### src/rtl/exe_mem_pipe_reg.sv
// EXE->MEM pipeline register with valid/ready handshake and a 2-entry skid
// buffer. A synchronous flush squashes every buffered entry, and out_ctrl is
// masked whenever the stage is empty so bubbles never raise write enables.
// Optional feature macro: PIPE_STALL_CNT_EN adds a saturating stall_cnt port
// that counts cycles with out_valid=1 and out_ready=0.
module exe_mem_pipe_reg #(
  parameter int DATA_W = 32,
  parameter int DEST_W = 4,
  parameter int CTRL_W = 3,
  parameter int CNT_W  = 16
) (
  input  logic              clk,
  input  logic              rst,
  input  logic              flush,
  input  logic              in_valid,
  output logic              in_ready,
  input  logic [CTRL_W-1:0] in_ctrl,
  input  logic [DEST_W-1:0] in_dest,
  input  logic [DATA_W-1:0] in_alu,
  input  logic [DATA_W-1:0] in_val_rm,
  output logic              out_valid,
  input  logic              out_ready,
  output logic [CTRL_W-1:0] out_ctrl,
  output logic [DEST_W-1:0] out_dest,
  output logic [DATA_W-1:0] out_alu,
  output logic [DATA_W-1:0] out_val_rm
`ifdef PIPE_STALL_CNT_EN
  ,
  output logic [CNT_W-1:0]  stall_cnt
`endif
);

  typedef enum logic [1:0] {
    S_EMPTY = 2'd0,
    S_ONE   = 2'd1,
    S_TWO   = 2'd2
  } state_t;

  state_t state, state_nxt;

  logic accept;
  logic drain;
  logic load_main_in;
  logic load_main_skid;
  logic load_skid;

  // Main entry drives the outputs; skid entry absorbs one result under backpressure.
  logic [CTRL_W-1:0] main_ctrl_p1, skid_ctrl_p1;
  logic [DEST_W-1:0] main_dest_p1, skid_dest_p1;
  logic [DATA_W-1:0] main_alu_p1,  skid_alu_p1;
  logic [DATA_W-1:0] main_rm_p1,   skid_rm_p1;

  // Handshake flags come from the state register only, so out_ready never
  // reaches in_ready combinationally.
  assign out_valid = (state != S_EMPTY);
  assign in_ready  = (state != S_TWO);
  assign accept    = in_valid & in_ready;
  assign drain     = out_valid & out_ready;

  // State register.
  always_ff @(posedge clk or posedge rst) begin
    if (rst) state <= S_EMPTY;
    else     state <= state_nxt;
  end

  // Next-state and payload-load decode; flush drops any simultaneous input.
  always_comb begin
    state_nxt      = state;
    load_main_in   = 1'b0;
    load_main_skid = 1'b0;
    load_skid      = 1'b0;
    case (state)
      S_EMPTY: begin
        if (accept) begin
          load_main_in = 1'b1;
          state_nxt    = S_ONE;
        end
      end
      S_ONE: begin
        if (accept && drain) begin
          load_main_in = 1'b1;
        end else if (accept) begin
          load_skid = 1'b1;
          state_nxt = S_TWO;
        end else if (drain) begin
          state_nxt = S_EMPTY;
        end
      end
      S_TWO: begin
        if (drain) begin
          load_main_skid = 1'b1;
          state_nxt      = S_ONE;
        end
      end
      default: state_nxt = S_EMPTY;
    endcase
    if (flush) begin
      state_nxt      = S_EMPTY;
      load_main_in   = 1'b0;
      load_main_skid = 1'b0;
      load_skid      = 1'b0;
    end
  end

  // ---- stage p1: main entry ----
  // Main payload: load from EXE or promote the skid entry.
  always_ff @(posedge clk or posedge rst) begin
    if (rst) begin
      main_ctrl_p1 <= '0;
      main_dest_p1 <= '0;
      main_alu_p1  <= '0;
      main_rm_p1   <= '0;
    end else if (load_main_in) begin
      main_ctrl_p1 <= in_ctrl;
      main_dest_p1 <= in_dest;
      main_alu_p1  <= in_alu;
      main_rm_p1   <= in_val_rm;
    end else if (load_main_skid) begin
      main_ctrl_p1 <= skid_ctrl_p1;
      main_dest_p1 <= skid_dest_p1;
      main_alu_p1  <= skid_alu_p1;
      main_rm_p1   <= skid_rm_p1;
    end
  end

  // ---- stage p1: skid entry ----
  // Skid payload: captures the input when main is stalled.
  always_ff @(posedge clk or posedge rst) begin
    if (rst) begin
      skid_ctrl_p1 <= '0;
      skid_dest_p1 <= '0;
      skid_alu_p1  <= '0;
      skid_rm_p1   <= '0;
    end else if (load_skid) begin
      skid_ctrl_p1 <= in_ctrl;
      skid_dest_p1 <= in_dest;
      skid_alu_p1  <= in_alu;
      skid_rm_p1   <= in_val_rm;
    end
  end

  // Control is masked on bubbles; data fields show main contents as-is.
  assign out_ctrl   = main_ctrl_p1 & {CTRL_W{out_valid}};
  assign out_dest   = main_dest_p1;
  assign out_alu    = main_alu_p1;
  assign out_val_rm = main_rm_p1;

`ifdef PIPE_STALL_CNT_EN
  function automatic logic [CNT_W-1:0] sat_inc(input logic [CNT_W-1:0] v);
    if (v == {CNT_W{1'b1}}) return v;
    return v + 1'b1;
  endfunction

  // Stall counter: saturating count of blocked cycles; only rst clears it.
  always_ff @(posedge clk or posedge rst) begin
    if (rst)                         stall_cnt <= '0;
    else if (out_valid && !out_ready) stall_cnt <= sat_inc(stall_cnt);
  end
`else
  logic unused_cnt_w;
  assign unused_cnt_w = ^CNT_W;
`endif

endmodule

### config.mk
export PLATFORM = asap7
export DESIGN_NAME = exe_mem_pipe_reg
export DESIGN_NICKNAME = d
export VERILOG_FILES = /design/src/rtl/exe_mem_pipe_reg.sv
export SDC_FILE = /design/constraint.sdc
export NUM_CORES = 1
export LEC_CHECK = 0
export BUFFER_PORTS_ARGS = -buffer_cell BUFx2_ASAP7_75t_R
export CAP_MARGIN = 20
export CORE_MARGIN = 0.5
export CORE_UTILIZATION = 40
export CORNER = TC
export DETAILED_ROUTE_END_ITERATION = 8
export PLACE_DENSITY = 0.68
export SLEW_MARGIN = 15
export SYNTH_ARGS = -nofsm -noshare
export SYNTH_HDL_FRONTEND = slang
export SYNTH_SLANG_ARGS = --single-unit
### constraint.sdc
# times in ps, capacitances in fF
create_clock -name clk -period 790 [get_ports clk]
set_clock_uncertainty 5 [all_clocks]
set_input_delay 158 -clock clk [delete_from_list [all_inputs] [get_ports clk]]
set_output_delay 158 -clock clk [all_outputs]
set_load 5 [all_outputs]
### asap7_excerpts/config.mk
# From asap7/config.mk (excerpt)
# A value set with ?= is a default, which the design's own settings replace.
export DONT_USE_CELLS          = *x1p*_ASAP7* *xp*_ASAP7*
export DONT_USE_CELLS          += SDF* ICG*
export MIN_ROUTING_LAYER       ?= M2
export MIN_CLK_ROUTING_LAYER   ?= M4
export MAX_ROUTING_LAYER       ?= M7
### asap7_excerpts/tech.lef
# From asap7/lef/asap7_tech_1x_201209.lef (excerpt)
LAYER M2
  TYPE ROUTING ;
  DIRECTION HORIZONTAL ;
  WIDTH 0.018 ;
  PITCH 0.045 0.036 ;
END M2
LAYER M3
  TYPE ROUTING ;
  DIRECTION VERTICAL ;
  PITCH 0.036 ;
  WIDTH 0.018 ;
END M3
LAYER M4
  TYPE ROUTING ;
  DIRECTION HORIZONTAL ;
  PITCH 0.048 ;
  WIDTH 0.024 ;
END M4
LAYER M5
  TYPE ROUTING ;
  DIRECTION VERTICAL ;
  PITCH 0.048 ;
  WIDTH 0.024 ;
END M5
LAYER M6
  TYPE ROUTING ;
  DIRECTION HORIZONTAL ;
  PITCH 0.064 ;
  WIDTH 0.032 ;
END M6
LAYER M7
  TYPE ROUTING ;
  DIRECTION VERTICAL ;
  PITCH 0.064 ;
  WIDTH 0.032 ;
  TYPE ROUTING ;
  DIRECTION VERTICAL ;
END M7
# From asap7/lef/asap7sc7p5t_28_R_1x_220121a.lef (excerpt)
SITE asap7sc7p5t
  CLASS CORE ;
  SIZE 0.054 BY 0.270 ;
END asap7sc7p5t
### asap7_excerpts/setRC.tcl
# From asap7/setRC.tcl (excerpt)
# kohm/um and fF/um, for estimates until the routed wires are extracted.
set_layer_rc -layer M2 -resistance 4.62311E-02 -capacitance 1.84542E-01
set_layer_rc -layer M3 -resistance 3.63251E-02 -capacitance 1.53955E-01
set_layer_rc -layer M4 -resistance 2.03083E-02 -capacitance 1.89434E-01
set_layer_rc -layer M5 -resistance 1.93005E-02 -capacitance 1.71593E-01
set_layer_rc -layer M6 -resistance 1.18619E-02 -capacitance 1.76146E-01
set_layer_rc -layer M7 -resistance 1.25311E-02 -capacitance 1.47030E-01
set_wire_rc -signal -resistance 3.23151E-02 -capacitance 1.73323E-01
set_wire_rc -clock -resistance 5.13971E-02 -capacitance 1.44549E-01
### asap7_excerpts/cells.lib
/* An excerpt, not the whole library; the values are those that the flow read. It holds, for a
   selection of cell families, the type with the most total area after synthesis (run 1). Some cells
   of the worst setup path after layout (run 1) are included. Some of that path's arcs have their
   delay table, with only the index points near the path's slews and loads. Further tables are
   examples, with their first few index points only. Units and nominal conditions, the same in each
   file, are given once. Other cells, attributes and tables are omitted. */
/* asap7/lib/NLDM/asap7sc7p5t_AO_RVT_TT_nldm_211120.lib.gz */
library (asap7sc7p5t_AO_RVT_TT_nldm_211120) {
  delay_model : table_lookup;
  capacitive_load_unit (1,ff);
  leakage_power_unit : "1pW";
  time_unit : "1ps";
  voltage_unit : "1V";
  nom_temperature : 25;
  nom_voltage : 0.7;
  operating_conditions (PVT_0P7V_25C) {
    process : 1;
    temperature : 25;
    voltage : 0.7;
  }
  cell (AO221x1_ASAP7_75t_R) {
    area : 0.1458;
    leakage_power () {
      value : 116.07;
    }
    pin (Y) {
      direction : output;
      function : "(A1 * A2) + (B1 * B2) + (C)";
      max_capacitance : 46.08;
    }
    pin (A1) {
      direction : input;
      capacitance : 0.47191;
    }
    pin (A2) {
      direction : input;
      capacitance : 0.437606;
    }
    pin (B1) {
      direction : input;
      capacitance : 0.517836;
    }
    pin (B2) {
      direction : input;
      capacitance : 0.484954;
    }
    pin (C) {
      direction : input;
      capacitance : 0.481658;
    }
  }
}
/* asap7/lib/NLDM/asap7sc7p5t_INVBUF_RVT_TT_nldm_220122.lib.gz */
library (asap7sc7p5t_INVBUF_RVT_TT_nldm_211120) {
  lu_table_template (delay_template_7x7_x1) {
    variable_1 : input_net_transition;
    variable_2 : total_output_net_capacitance;
  }
  cell (BUFx2_ASAP7_75t_R) {
    area : 0.0729;
    pin (Y) {
      direction : output;
      function : "A";
      max_capacitance : 92.16;
      timing () {
        related_pin : "A";
        timing_sense : positive_unate;
        timing_type : combinational;
        cell_rise (delay_template_7x7_x1) {
          index_1 ("10, 20, 40");
          index_2 ("2.88, 5.76, 11.52");
          values ( \
            "22.2233, 28.3809, 39.8884", \
            "25.515, 31.5351, 43.0399", \
            "31.04, 37.1229, 48.6769" \
          );
        }
      }
    }
    pin (A) {
      direction : input;
      capacitance : 0.534279;
    }
  }
}
/* asap7/lib/NLDM/asap7sc7p5t_OA_RVT_TT_nldm_211120.lib.gz */
library (asap7sc7p5t_OA_RVT_TT_nldm_211120) {
  cell (OA21x2_ASAP7_75t_R) {
    area : 0.10206;
    leakage_power () {
      value : 177.822;
    }
    pin (Y) {
      direction : output;
      function : "(A1 * B) + (A2 * B)";
      max_capacitance : 92.16;
    }
    pin (A1) {
      direction : input;
      capacitance : 0.554684;
    }
    pin (A2) {
      direction : input;
      capacitance : 0.584891;
    }
    pin (B) {
      direction : input;
      capacitance : 0.572654;
    }
  }
}
/* asap7/lib/NLDM/asap7sc7p5t_SEQ_RVT_TT_nldm_220123.lib */
library (asap7sc7p5t_SEQ_RVT_TT_nldm_220123) {
  lu_table_template (delay_template_7x7) {
    variable_1 : input_net_transition;
    variable_2 : total_output_net_capacitance;
  }
  power_lut_template (passive_power_template_7x1) {
    variable_1 : input_transition_time;
  }
  cell (DFFASRHQNx1_ASAP7_75t_R) {
    area : 0.37908;
    leakage_power () {
      value : 288.555;
    }
    pin (QN) {
      direction : output;
      function : "IQN";
      max_capacitance : 46.08;
      timing () {
        related_pin : "CLK";
        timing_sense : non_unate;
        timing_type : rising_edge;
        cell_fall (delay_template_7x7) {
          index_1 ("5, 10, 20");
          index_2 ("5.76, 11.52, 23.04");
          values ( \
            "80.6453, 102.26, 141.037", \
            "82.3745, 103.994, 142.767", \
            "85.7377, 107.359, 146.133" \
          );
        }
      }
    }
    pin (CLK) {
      direction : input;
      capacitance : 0.462899;
      internal_power () {
        when : "(!D * !RESETN * !SETN * !QN)";
        rise_power (passive_power_template_7x1) {
          index_1 ("5, 10, 20");
          values ( \
            "0.267014, 0.264108, 0.259228" \
          );
        }
      }
    }
    pin (D) {
      direction : input;
      capacitance : 0.561679;
    }
    pin (RESETN) {
      direction : input;
      capacitance : 0.73979;
    }
    pin (SETN) {
      direction : input;
      capacitance : 1.07945;
    }
    ff (IQN,IQNN) {
      clear : "!SETN";
      clocked_on : "CLK";
      next_state : "!D";
      preset : "!RESETN";
    }
  }
}
/* asap7/lib/NLDM/asap7sc7p5t_SIMPLE_RVT_TT_nldm_211120.lib.gz */
library (asap7sc7p5t_SIMPLE_RVT_TT_nldm_211120) {
  lu_table_template (delay_template_7x7_x1) {
    variable_1 : input_net_transition;
    variable_2 : total_output_net_capacitance;
  }
  cell (AND2x2_ASAP7_75t_R) {
    area : 0.08748;
    pin (Y) {
      direction : output;
      function : "(A * B)";
      max_capacitance : 92.16;
      timing () {
        related_pin : "B";
        timing_sense : positive_unate;
        timing_type : combinational;
        cell_fall (delay_template_7x7_x1) {
          index_1 ("40, 80");
          index_2 ("2.88, 5.76");
          values ( \
            "34.0313, 39.3245", \
            "43.3393, 48.9381" \
          );
        }
      }
    }
    pin (A) {
      direction : input;
      capacitance : 0.483326;
    }
    pin (B) {
      direction : input;
      capacitance : 0.526322;
    }
  }
  cell (NAND2x1_ASAP7_75t_R) {
    area : 0.08748;
    leakage_power () {
      value : 91.2355;
    }
    pin (Y) {
      direction : output;
      function : "(!A) + (!B)";
      max_capacitance : 46.08;
    }
    pin (A) {
      direction : input;
      capacitance : 0.990183;
    }
    pin (B) {
      direction : input;
      capacitance : 0.990331;
    }
  }
  cell (NOR2x1_ASAP7_75t_R) {
    area : 0.08748;
    leakage_power () {
      value : 82.0628;
    }
    pin (Y) {
      direction : output;
      function : "(!A * !B)";
      max_capacitance : 46.08;
      timing () {
        related_pin : "B";
        timing_sense : negative_unate;
        timing_type : combinational;
        cell_rise (delay_template_7x7_x1) {
          index_1 ("20, 40, 80");
          index_2 ("0.72, 1.44");
          values ( \
            "12.2779, 15.8252", \
            "15.6756, 20.4139", \
            "19.9003, 26.358" \
          );
        }
      }
    }
    pin (A) {
      direction : input;
      capacitance : 1.00136;
    }
    pin (B) {
      direction : input;
      capacitance : 1.01718;
    }
  }
}
Word level (Yosys, flattened, before mapping)
Cells that the tools add are included.
{"block": "word_totals", "regBits": 144, "out_inout_bits": 73, "word_cells": 49}
{"block": "op_classes", "n_mux": 25, "n_eq_ne": 7, "n_reduce_logical": 5, "n_bitwise": 3}
{"op": "32-bit 2-to-1 mux", "n": 4}
{"op": "2-bit 2-to-1 mux", "n": 6}
{"op": "1-bit 2-to-1 mux", "n": 9}
{"op": "3-bit inequality test, second input constant", "n": 3}
{"op": "4-bit 2-to-1 mux", "n": 2}
{"op": "3-bit 2-to-1 mux", "n": 2}
{"op": "2-bit case mux with 3 select lines", "n": 1}
{"op": "4-bit inequality test, second input constant", "n": 1}
{"op": "4-bit AND reduction", "n": 1}
{"op": "2-bit nonzero test", "n": 2}
{"op": "3-bit AND", "n": 1}
{"op": "1-bit AND", "n": 2}
{"op": "2-bit by 1-bit equality test with 1-bit output, second input constant", "n": 1}
{"op": "2-bit equality test, second input constant", "n": 1}
{"op": "2-bit logical NOT", "n": 1}
{"op": "2-bit inequality test, second input constant", "n": 1}
{"op": "1-bit case mux with 2 select lines", "n": 1}
{"op": "1-bit logical AND", "n": 1}

Longest topological paths before layout
Gate-level depths: netlist (run 1).
{"block": "depth", "ltp_word": 7, "ltp_mapped": 8, "depth_no_buf": 4}

Worst setup path before layout (run 1)
OpenSTA, ideal clock, no wires.
{"block": "synth_timing", "kind": "input -> register", "startpoint": "input out_ready", "endpoint": "register skid_alu_p1[31]", "arrival_ps": 311.0, "setup_slack_ps": 455.2, "path_buffers": 3, "stages": 7, "cell_sequence": "OR2x2 -> OR3x1 -> BUFx3 -> BUFx6f -> BUFx6f -> NAND2x1 -> OA21x2"}
{"block": "synth_via", "elab_chain_cells": 5}
{"item": "from (decl)", "line": "22", "rtl": "input logic out_ready,"}
{"item": "1-bit AND", "line": "58", "rtl": "assign drain = out_valid & out_ready;"}
{"item": "1-bit logical AND", "line": "80", "rtl": "if (accept && drain) begin"}
{"item": "1-bit 2-to-1 mux", "line": "80"}
{"item": "1-bit 2-to-1 mux", "line": "72", "rtl": "case (state)"}
{"item": "1-bit 2-to-1 mux", "line": "97", "rtl": "if (flush) begin"}
{"item": "to (signal assigned)", "line": "137", "rtl": "skid_alu_p1 <= in_alu;"}
{"item": "to (decl)", "line": "50", "rtl": "logic [DATA_W-1:0] main_alu_p1, skid_alu_p1;"}
No other way between the ends.
A chain may end at the register's enable or synchronous reset.

Worst setup path after layout (run 1)
{"block": "layout_timing", "startpoint": "register state[0]", "endpoint": "output out_ctrl[1]"}
{"block": "layout_via", "elab_chain_cells": 2}
{"item": "from (decl)", "line": "39", "rtl": "state_t state, state_nxt;"}
{"item": "from (signal assigned)", "line": "63", "rtl": "else state <= state_nxt;"}
{"item": "2-bit nonzero test", "line": "55", "rtl": "assign out_valid = (state != S_EMPTY);"}
{"item": "3-bit AND", "line": "143", "rtl": "assign out_ctrl = main_ctrl_p1 & {CTRL_W{out_valid}};"}
{"item": "to (decl)", "line": "23", "rtl": "output logic [CTRL_W-1:0] out_ctrl,"}
No other way between the ends.

The excerpt's cells in the synthesized netlist (run 1)
{"cell_type": "DFFASRHQNx1", "n": 144, "total_area_um2": 54.588}
{"cell_type": "AO221x1", "n": 69, "total_area_um2": 10.060}
{"cell_type": "OA21x2", "n": 73, "total_area_um2": 7.450}
{"cell_type": "NAND2x1", "n": 76, "total_area_um2": 6.648}
{"cell_type": "NOR2x1", "n": 73, "total_area_um2": 6.386}
{"cell_type": "BUFx2", "n": 18, "total_area_um2": 1.312}
{"cell_type": "AND2x2", "n": 1, "total_area_um2": 0.087}
{"cell_type": "other types (14)", "n": 116, "total_area_um2": 7.290}
{"cell_type": "all cells", "n": 570, "total_area_um2": 93.822}

Worst setup path after layout (run 1), arc by arc
With extracted wires. A load is pins plus wire; the timer also models wire resistance, so a delay can differ from the table's value at that load.
{"block": "layout_path_start", "kind": "register -> output", "launch_clock_arrival_ps": 82.0}
{"cell_type": "DFFASRHQNx1", "arc": "CLK -> QN", "edges": "rise -> fall", "wire_delay_in_ps": 0.0, "input_slew_ps": 15.0, "fanout": 9, "load_fF": 7.07, "arc_delay_ps": 88.3, "out_arrival_ps": 170.4}
{"cell_type": "AND2x2", "arc": "B -> Y", "edges": "fall -> fall", "wire_delay_in_ps": 0.8, "input_slew_ps": 67.7, "fanout": 4, "load_fF": 5.06, "arc_delay_ps": 44.0, "out_arrival_ps": 215.3}
{"cell_type": "NOR2x1", "arc": "B -> Y", "edges": "fall -> rise", "wire_delay_in_ps": 1.2, "input_slew_ps": 25.0, "fanout": 1, "load_fF": 1.06, "arc_delay_ps": 14.9, "out_arrival_ps": 231.3}
{"cell_type": "BUFx2", "arc": "A -> Y", "edges": "rise -> rise", "wire_delay_in_ps": 0.1, "input_slew_ps": 17.8, "fanout": 1, "load_fF": 5.13, "arc_delay_ps": 29.3, "out_arrival_ps": 260.8}
{"block": "layout_path_end", "arrival_ps": 261.2, "required_ps": 627.0, "setup_slack_ps": 365.8}

==> results.json, run 1 <==
{
  "drc": 0,
  "crit_end": "out_ctrl[1]",
  "fmax_mhz": 2360,
  "hold_slack_ps": 65.0,
  "wl_m4_um": 189,
  "root_buffer": "BUFx4",
  "numCtsBuffers": 17,
  "crit_type": "reg2out",
  "worstHoldPathType": "reg2reg",
  "die_y_um": 16.3,
  "ys_ff_latch": 144,
  "p_seq_share_pct": 43.9,
  "slowest_delay_ps": 88,
  "grtUsageTotal_pct": 8.32,
  "vias": 6367,
  "dp.cells": 940,
  "yosysTopAreaCell": "DFFASRHQNx1",
  "cp_max_fo": 9,
  "synth.top_cell.area_share_pct": 58.2,
  "p_clk_share_pct": 30.0,
  "worstMarginPinSlew_ps": 213,
  "grt_max_degree": 97,
  "chipWidth_um": 16.3,
  "power.total_mw": 0.655,
  "leakage_nw": 73.7,
  "reg2reg_depth": 5,
  "cts_tree": "built",
  "ys_top_cells_by_area": "DFFASRHQNx1 (58%), AO221x1 (11%), OA21x2 (7.9%)",
  "fillCellCount": 1240,
  "layout_min_cycle_time_ps": 424,
  "clkTransAtPathRegs_ps": 16,
  "cts_sinks": 144,
  "n_antenna_cell": 0,
  "area_growth_pct": 24.5,
  "fin_util_pct": 50.7,
  "rsz0062_at_grt": "false",
  "switching_power_mw": 0.212,
  "endpoint_kind": "output pin",
  "drive_gt1_share_pct": 30.9,
  "p_int_mw": 0.443,
  "cts_hold_buffers": 0,
  "start_kind": "register",
  "setup_violations": 0,
  "r2r_end": "out_val_rm[18]$_DFFE_PP0P_",
  "io_buffers": 148,
  "ir_drop_v": 0.00170,
  "multiInputGateArea_um2": 32.3,
  "tns_ps": 0,
  "relSlewSlack_pct": 33.3,
  "avgRoutedWirePerCell_um": 1.84,
  "dp_hpwl_mm": 1.14,
  "worst_slack_ps": 366,
  "required_ps": 627,
  "ys_warn_count": 1,
  "synth_seq_area_share_pct": 58.2,
  "gp_congestion": 0.525,
  "reg2reg_slack_ps": 398,
  "placed_area_um2": 111,
  "grt_pass1_vias": 5876,
  "swShare_pct": 32.3,
  "firstDrtPassIters": 4,
  "post-cts-setup-buffers": 0,
  "stdcell_count": 973,
  "postRouteAntennaNets": 0,
  "coreArea_um2": 230,
  "min_period_over_period_pct": 53.7,
  "path_cells": "AND2x2 -> NOR2x1 -> BUFx2",
  "reg2reg_from": "state[0]$_DFFE_PP0P_",
  "seq_area_um2": 54.6,
  "cts_resized": 0,
  "max_cap_violations": 0,
  "async_reset_ff_share_pct": 100,
  "overflow": 0,
  "power_density_mw_per_mm2": 5610,
  "synth_area_per_cell_um2": 0.165,
  "ys.flop_type": "DFFASRHQNx1",
  "via_per_inst": 6.54,
  "netlist_top_cells_count": "DFFASRHQNx1 (144), INVx1 (77), NAND2x1 (76)",
  "worstSetupStartpoint": "state[0]$_DFFE_PP0P_",
  "wirelength_m2_um": 720,
  "rows": 56,
  "cp_slowest_cell": "DFFASRHQNx1",
  "grt_pass1_wl_mm": 2.85,
  "clk_latency_ps": 83,
  "pre_cts_ws_ps": 306,
  "ioPinCount": 149,
  "finalMaxSlewViolations": 0,
  "syn_inst": 570,
  "cp.arrival_ps": 261,
  "layout.nets": 924,
  "finalHoldViolations": 0,
  "drtIter0Drc": 277,
  "synth_area_um2": 93.8,
  "top_signal_layer_used": "M5",
  "p_comb_share_pct": 26.0,
  "start_util_pct": 40.7,
  "yosysMostFrequentCell": "DFFASRHQNx1",
  "yosysUniqueCellTypes": 21,
  "die_area_um2": 266,
  "wl_m3_um": 800,
  "htreeDepth": 4,
  "cts_buffer_depth": 2,
  "stdcell_area_um2": 117,
  "status": "finished clean",
  "wirelength_mm": 1.79
}
registers in the layout, summed over array words and instances (netlist names), 3 cells and up:
name          flops
skid_ctrl_p1      3
skid_dest_p1      4
main_ctrl_p1      3
out_alu          32
skid_alu_p1      32
out_val_rm       32
skid_rm_p1       32
out_dest          4
placed cells by master (no fill, tap or decap), drive strengths merged, types with 3 or more instances in the layout:
master,Yosys,routed
NOR2,74,74
NAND2,76,76
AO221,69,69
BUF,40,177
INV,77,88
TIEHI,1,144
AO21,3,3
OA21,73,73
OAI21,3,3
DFFASRHQN,144,144
layer usage:
metal	GRT usage [%]	up-vias
M2	20.4	3526
M4	2.82	85
M6	0	0
M1	-	2316
M3	15.4	440
M5	2.76	0
M7	0	-
critical path, delay by kind of cell (launching register included):
family	cells	cell delay [ps]
buf+inv	1	29
flops	1	88
simple gates	2	59
power groups by stage:
stage / combinational (mW) / clock [mW] / sequential [mW]
3_3_place_gp: 0.169 / 0 / 0.291
6_report: 0.170 / 0.196 / 0.288
4_1_cts: 0.171 / 0.200 / 0.288
3_5_place_dp: 0.170 / 0 / 0.292
5_1_grt: 0.178 / 0.207 / 0.290
2_1_floorplan: 0.133 / 0 / 0.290
kinds of logic (layout without fill, tap and decap cells):
group	count (synthesis)	in the layout	synth area share [%]
AOI/OAI and AO/OA	148	148	19.3
buffers and inverters	117	265	7.35
and+or+nand+nor	160	160	15.1
other	1	144	0.0466
DFF	144	144	58.2
final cells by class:
type / instances / area share, %
inverter: 77 / 2.92
sequential: 144 / 46.7
tap: 112 / 2.80
timing repair buffer: 156 / 10.3
clock inverter: 11 / 0.837
multi-input combinational: 308 / 27.7
clock buffer: 21 / 3.36
tie: 144 / 5.39
worst min path at each step:
stage,from,to,slack (ps),cells after the start
after floorplan,skid_alu_p1[10]$_DFFE_PP0P_,skid_alu_p1[10]$_DFFE_PP0P_,63,2
after global placement,skid_alu_p1[10]$_DFFE_PP0P_,skid_alu_p1[10]$_DFFE_PP0P_,65,2
after detailed placement,skid_alu_p1[10]$_DFFE_PP0P_,skid_alu_p1[10]$_DFFE_PP0P_,66,2
after CTS,skid_alu_p1[10]$_DFFE_PP0P_,skid_alu_p1[10]$_DFFE_PP0P_,65,2
after global routing,skid_alu_p1[10]$_DFFE_PP0P_,skid_alu_p1[10]$_DFFE_PP0P_,68,2
final,skid_alu_p1[10]$_DFFE_PP0P_,skid_alu_p1[10]$_DFFE_PP0P_,65,2
No activity file was read; power rests on OpenSTA's default activity.
==> run 2, diff against run 1 <==
--- a/config.mk
+++ b/config.mk
@@ -11,7 +11,7 @@
 export CORE_UTILIZATION = 40
 export CORNER = TC
 export DETAILED_ROUTE_END_ITERATION = 8
-export PLACE_DENSITY = 0.68
+export PLACE_DENSITY = 0.7
 export SLEW_MARGIN = 15
 export SYNTH_ARGS = -nofsm -noshare
 export SYNTH_HDL_FRONTEND = slang
==> constraint.sdc (replaced) <==
# times in ps, capacitances in fF
create_clock -name clk -period 352 [get_ports clk]
set_clock_uncertainty 5 [all_clocks]
set_input_delay 70.4 -clock clk [delete_from_list [all_inputs] [get_ports clk]]
set_output_delay 70.4 -clock clk [all_outputs]
set_load 5 [all_outputs]
==> results.json, run 2 (same netlist as run 1, synthesis figures left out) <==
{
  "n_antenna_cell": 0,
  "tns_ps": 0,
  "violations": "negative hold slack",
  "die_area_um2": 266,
  "chipWidth_um": 16.3,
  "htreeDepth": 4,
  "reg2reg_from": "state[1]$_DFFE_PP0P_",
  "cts_sinks": 144,
  "final_cell_mix": "BUFx2 (163), DFFASRHQNx1 (144), TIEHIx1 (144), INVx1 (76), NAND2x1 (76)",
  "hold_slack_ps": -2.11,
  "layout_commonest_cell": "BUFx2",
  "grt_pass1_wl_mm": 2.93,
  "start_kind": "register",
  "power_density_mw_per_mm2": 12600,
  "slowest_delay_ps": 68,
  "avgRoutedWirePerCell_um": 1.85,
  "io_buffers": 148,
  "firstDrtPassIters": 4,
  "fmax_mhz": 2990,
  "rows": 56,
  "worstMarginPinSlew_ps": 171,
  "cts_resized": 0,
  "cp.arrival_ps": 259,
  "seq_area_um2": 54.6,
  "worstHoldPathType": "in2async",
  "start_util_pct": 40.7,
  "rsz0062_at_grt": "false",
  "leakage_nw": 75.5,
  "dp.cells": 949,
  "reg2reg_slack_ps": 54,
  "coreArea_um2": 230,
  "drive_gt1_share_pct": 32.6,
  "grt_pass1_vias": 5972,
  "layout.nets": 947,
  "fillCellCount": 1176,
  "grtUsageTotal_pct": 8.57,
  "max_cap_violations": 0,
  "clkTransAtPathRegs_ps": 16,
  "cts_tree": "built",
  "wirelength_m2_um": 732,
  "cp_slowest_cell": "DFFASRHQNx1",
  "finalMaxSlewViolations": 0,
  "wl_m3_um": 866,
  "relSlewSlack_pct": 46.5,
  "die_y_um": 16.3,
  "placed_area_um2": 112,
  "overflow": 0,
  "postRouteAntennaNets": 0,
  "r2r_end": "skid_rm_p1[3]$_DFFE_PP0P_",
  "endpoint_kind": "output pin",
  "reg2reg_depth": 5,
  "cts_buffer_depth": 2,
  "stdcell_count": 995,
  "ir_drop_v": 0.00343,
  "path_cells": "BUFx3 -> AND2x2 -> NOR2x1 -> BUFx2",
  "grt_max_degree": 75,
  "numCtsBuffers": 17,
  "setup_violations": 0,
  "cp_max_fo": 7,
  "min_period_over_period_pct": 94.9,
  "fin_util_pct": 51.5,
  "wirelength_mm": 1.84,
  "area_growth_pct": 26.4,
  "dp_hpwl_mm": 1.21,
  "root_buffer": "BUFx4",
  "required_ps": 277,
  "drc": 0,
  "crit_type": "reg2out",
  "stdcell_area_um2": 119,
  "clk_latency_ps": 87,
  "drtIter0Drc": 262,
  "multiInputGateArea_um2": 32.3,
  "ioPinCount": 149,
  "gp_congestion": 0.531,
  "finalHoldViolations": 1,
  "layout_min_cycle_time_ps": 334,
  "status": "complete, but fails checks",
  "via_per_inst": 6.60,
  "vias": 6565,
  "wl_m4_um": 179,
  "power.total_mw": 1.49
}
==> run 2: cell types whose count changed in the layout (fill, tap and decap cells not counted), sizes merged <==
| cell | delta |
|---|---|
| BUF | +23 |
| INV | -1 |
==> run 2: worst max-delay path, delay by kind of cell (launching register included) <==
kind | cells | cell delay, ps
buf+inv | 2 | 61
flops | 1 | 68
simple gates | 2 | 44
==> run 2: final cells by class <==
cell class / count / share of cell area, %
Clock buffer: 21 / 3.48
Clock inverter: 10 / 0.787
Inverter: 77 / 2.88
Multi-Input combinational cell: 308 / 27.2
Sequential cell: 144 / 46.0
Tap cell: 112 / 2.75
Tie cell: 144 / 5.31
Timing Repair Buffer: 179 / 11.5
==> run 2: stage by stage <==
step                hold slack [ps]  worst slack (ps)
global route                  0.139              3.77
floorplan                      62.3              90.4
global placement               64.8              54.4
CTS                            3.04              16.0
detailed placement             64.6              50.8
finish                        -2.11              17.9
==> run 2: worst max-delay path by stage <==
stage                     slack [ps]                           to                 start  cells past startpoint
after floorplan                   90  main_ctrl_p1[0]$_DFFE_PP0P_                   rst                      1
after global placement            54  skid_alu_p1[27]$_DFFE_PP0P_             out_ready                      6
after detailed placement          51      out_alu[19]$_DFFE_PP0P_             out_ready                      5
after CTS                         16                  out_ctrl[1]  state[0]$_DFFE_PP0P_                      4
after global routing               4                  out_ctrl[1]  state[0]$_DFFE_PP0P_                      4
final                             18                  out_ctrl[1]  state[0]$_DFFE_PP0P_                      4
==> run 2: where the power goes <==
| part | internal, mW | total [mW] | switching, mW | leakage [nW] |
|---|---|---|---|---|
| registers | 0.577 | 0.647 | 0.0698 | 26.1 |
| clock network | 0.256 | 0.457 | 0.201 | 7.25 |
| logic | 0.178 | 0.388 | 0.210 | 42.1 |
==> run 2: metal layers <==
layer | global-route usage (%) | share of wire (%)
M6 | 0 | 0
M4 | 3.10 | 9.7
M2 | 21.5 | 40
M5 | 2.32 | 3.5
M7 | 0 | 0
M3 | 15.7 | 47
==> run 2: repair_timing <==
item	4_1_cts	5_1_grt
setup buffers	0	0
endpoints found under the hold margin	1	14
hold buffers	1	14
==> run 3, diff against run 2 <==
--- a/config.mk
+++ b/config.mk
@@ -7,11 +7,13 @@
 export LEC_CHECK = 0
 export BUFFER_PORTS_ARGS = -buffer_cell BUFx2_ASAP7_75t_R
 export CAP_MARGIN = 20
+export CELL_PAD_IN_SITES_DETAIL_PLACEMENT = 2
+export CELL_PAD_IN_SITES_GLOBAL_PLACEMENT = 2
 export CORE_MARGIN = 0.5
 export CORE_UTILIZATION = 40
 export CORNER = TC
 export DETAILED_ROUTE_END_ITERATION = 8
-export PLACE_DENSITY = 0.7
+export PLACE_DENSITY = 0.9
 export SLEW_MARGIN = 15
 export SYNTH_ARGS = -nofsm -noshare
 export SYNTH_HDL_FRONTEND = slang
==> constraint.sdc (replaced) <==
# times in ps, capacitances in fF
create_clock -name clk -period 390 [get_ports clk]
set_clock_uncertainty 5 [all_clocks]
set_input_delay 78 -clock clk [delete_from_list [all_inputs] [get_ports clk]]
set_output_delay 78 -clock clk [all_outputs]
set_load 5 [all_outputs]
==> results.json, run 3 (same netlist as run 1, synthesis figures left out) <==
{
  "grtUsageTotal_pct": 10.4,
  "worst_slack_ps": 39.2,
  "grt_pass1_wl_mm": 3.50,
  "htreeDepth": 4,
  "cts_buffer_depth": 2,
  "reg2reg_from": "state[0]$_DFFE_PP0P_",
  "cts_resized": 0,
  "leakage_nw": 73.2,
  "crit_type": "reg2reg",
  "cts_sinks": 144,
  "required_ps": 450,
  "max_cap_violations": 0,
  "wirelength_m2_um": 784,
  "rows": 56,
  "hold_start": "flush",
  "die_y_um": 16.3,
  "cts_tree": "built",
  "start_kind": "register",
  "fillCellCount": 1498,
  "via_per_inst": 6.83,
  "n_antenna_cell": 0,
  "postRouteAntennaNets": 0,
  "die_area_um2": 266,
  "layout_commonest_cell": "BUFx2",
  "area_growth_pct": 24.6,
  "endpoint_kind": "register",
  "finalHoldViolations": 0,
  "setup_violations": 0,
  "start_util_pct": 40.7,
  "clkTransAtPathRegs_ps": 15,
  "drc": 0,
  "dp.cells": 942,
  "post-cts-setup-buffers": 0,
  "status": "finished clean",
  "relSlewSlack_pct": 30.3,
  "worstHoldPathType": "in2reg",
  "cp.arrival_ps": 411,
  "vias": 6649,
  "wl_m4_um": 211,
  "stdcell_count": 974,
  "clk_latency_ps": 86,
  "tns_ps": 0,
  "numCtsBuffers": 17,
  "placed_area_um2": 112,
  "rsz0062_at_grt": "false",
  "gp_congestion": 0.549,
  "pre_cts_ws_ps": 41.7,
  "fmax_mhz": 2850,
  "io_buffers": 148,
  "hold_slack_ps": 7.37,
  "coreArea_um2": 230,
  "cp_max_fo": 92,
  "wirelength_mm": 2.24,
  "finalMaxSlewViolations": 0,
  "avgRoutedWirePerCell_um": 2.30,
  "dp_hpwl_mm": 1.51,
  "worstSetupStartpoint": "state[0]$_DFFE_PP0P_",
  "layout_min_cycle_time_ps": 351,
  "layout.nets": 925,
  "min_period_over_period_pct": 89.9,
  "drtIter0Drc": 310,
  "wl_m3_mm": 1.17,
  "grt_max_degree": 93,
  "ioPinCount": 149,
  "chipWidth_um": 16.3,
  "root_buffer": "BUFx4",
  "fin_util_pct": 50.8,
  "overflow": 0,
  "drive_gt1_share_pct": 31.0,
  "stdcell_area_um2": 117,
  "cts_hold_buffers": 0,
  "worstMarginPinSlew_ps": 223,
  "grt_pass1_vias": 6719,
  "firstDrtPassIters": 4,
  "power_density_mw_per_mm2": 11700,
  "final_cell_mix": "BUFx2 (151), DFFASRHQNx1 (144), TIEHIx1 (144), INVx1 (76), NAND2x1 (76)",
  "power.total_mw": 1.37,
  "ir_drop_v": 0.00376
}
## run 3: cell types whose count changed in the layout (fill, tap and decap cells not counted)
cell | previous run | this run
BUFx10 | 19 | 21
BUFx2 | 163 | 151
BUFx3 | 10 | 6
BUFx6f | 5 | 3
BUFx8 | 2 | 1
INVx4 | 4 | 3
INVx6 | 3 | 0
## run 3: worst paths after layout
kind | endpoint | slack (ps) | depth (start not counted)
hold reg to reg | out_val_rm[10]$_DFFE_PP0P_ | 68 | 2
max in group asynchronous | skid_rm_p1[19]$_DFFE_PP0P_ | 258 | 3
setup / recovery | skid_alu_p1[31]$_DFFE_PP0P_ | 39 | 5
min in group asynchronous | out_alu[7]$_DFFE_PP0P_ | 9 | 2
setup reg to reg | skid_alu_p1[31]$_DFFE_PP0P_ | 39 | 5
hold / removal | state[0]$_DFFE_PP0P_ | 7 | 2
## run 3: layer usage
metal  share of wire [%]  track usage [%]  vias up
M1                     -                -     2318
M2                    35             22.3     3775
M3                    52             22.1      460
M4                   9.4             3.47       94
M5                   3.5             3.07        2
M6                     0                0        0
M7                     0                0        -
## run 3: critical path, cell delays in order, from the launching register on
cell and delay, ps:
DFFASRHQNx1 88, OR2x2 37, OR3x1 35, BUFx6f 39, NAND2x1 40, OA21x2 28
## run 3: where the power goes
part	total [mW]	internal (mW)	switching (mW)	leakage, nW
sequential	0.587	0.521	0.0664	26.1
combinational	0.351	0.157	0.194	39.5
clock	0.427	0.255	0.172	7.57
## run 3: cell type report
| class | count | area, um2 | share of cell area [%] |
|---|---|---|---|
| tie | 144 | 6.30 | 5.39 |
| clock buffer | 26 | 4.78 | 4.09 |
| inverter | 77 | 3.41 | 2.92 |
| multi-input combinational | 308 | 32.3 | 27.6 |
| timing repair buffer | 157 | 11.8 | 10.1 |
| sequential | 144 | 54.6 | 46.7 |
| clock inverter | 6 | 0.496 | 0.424 |
| tap | 112 | 3.27 | 2.79 |
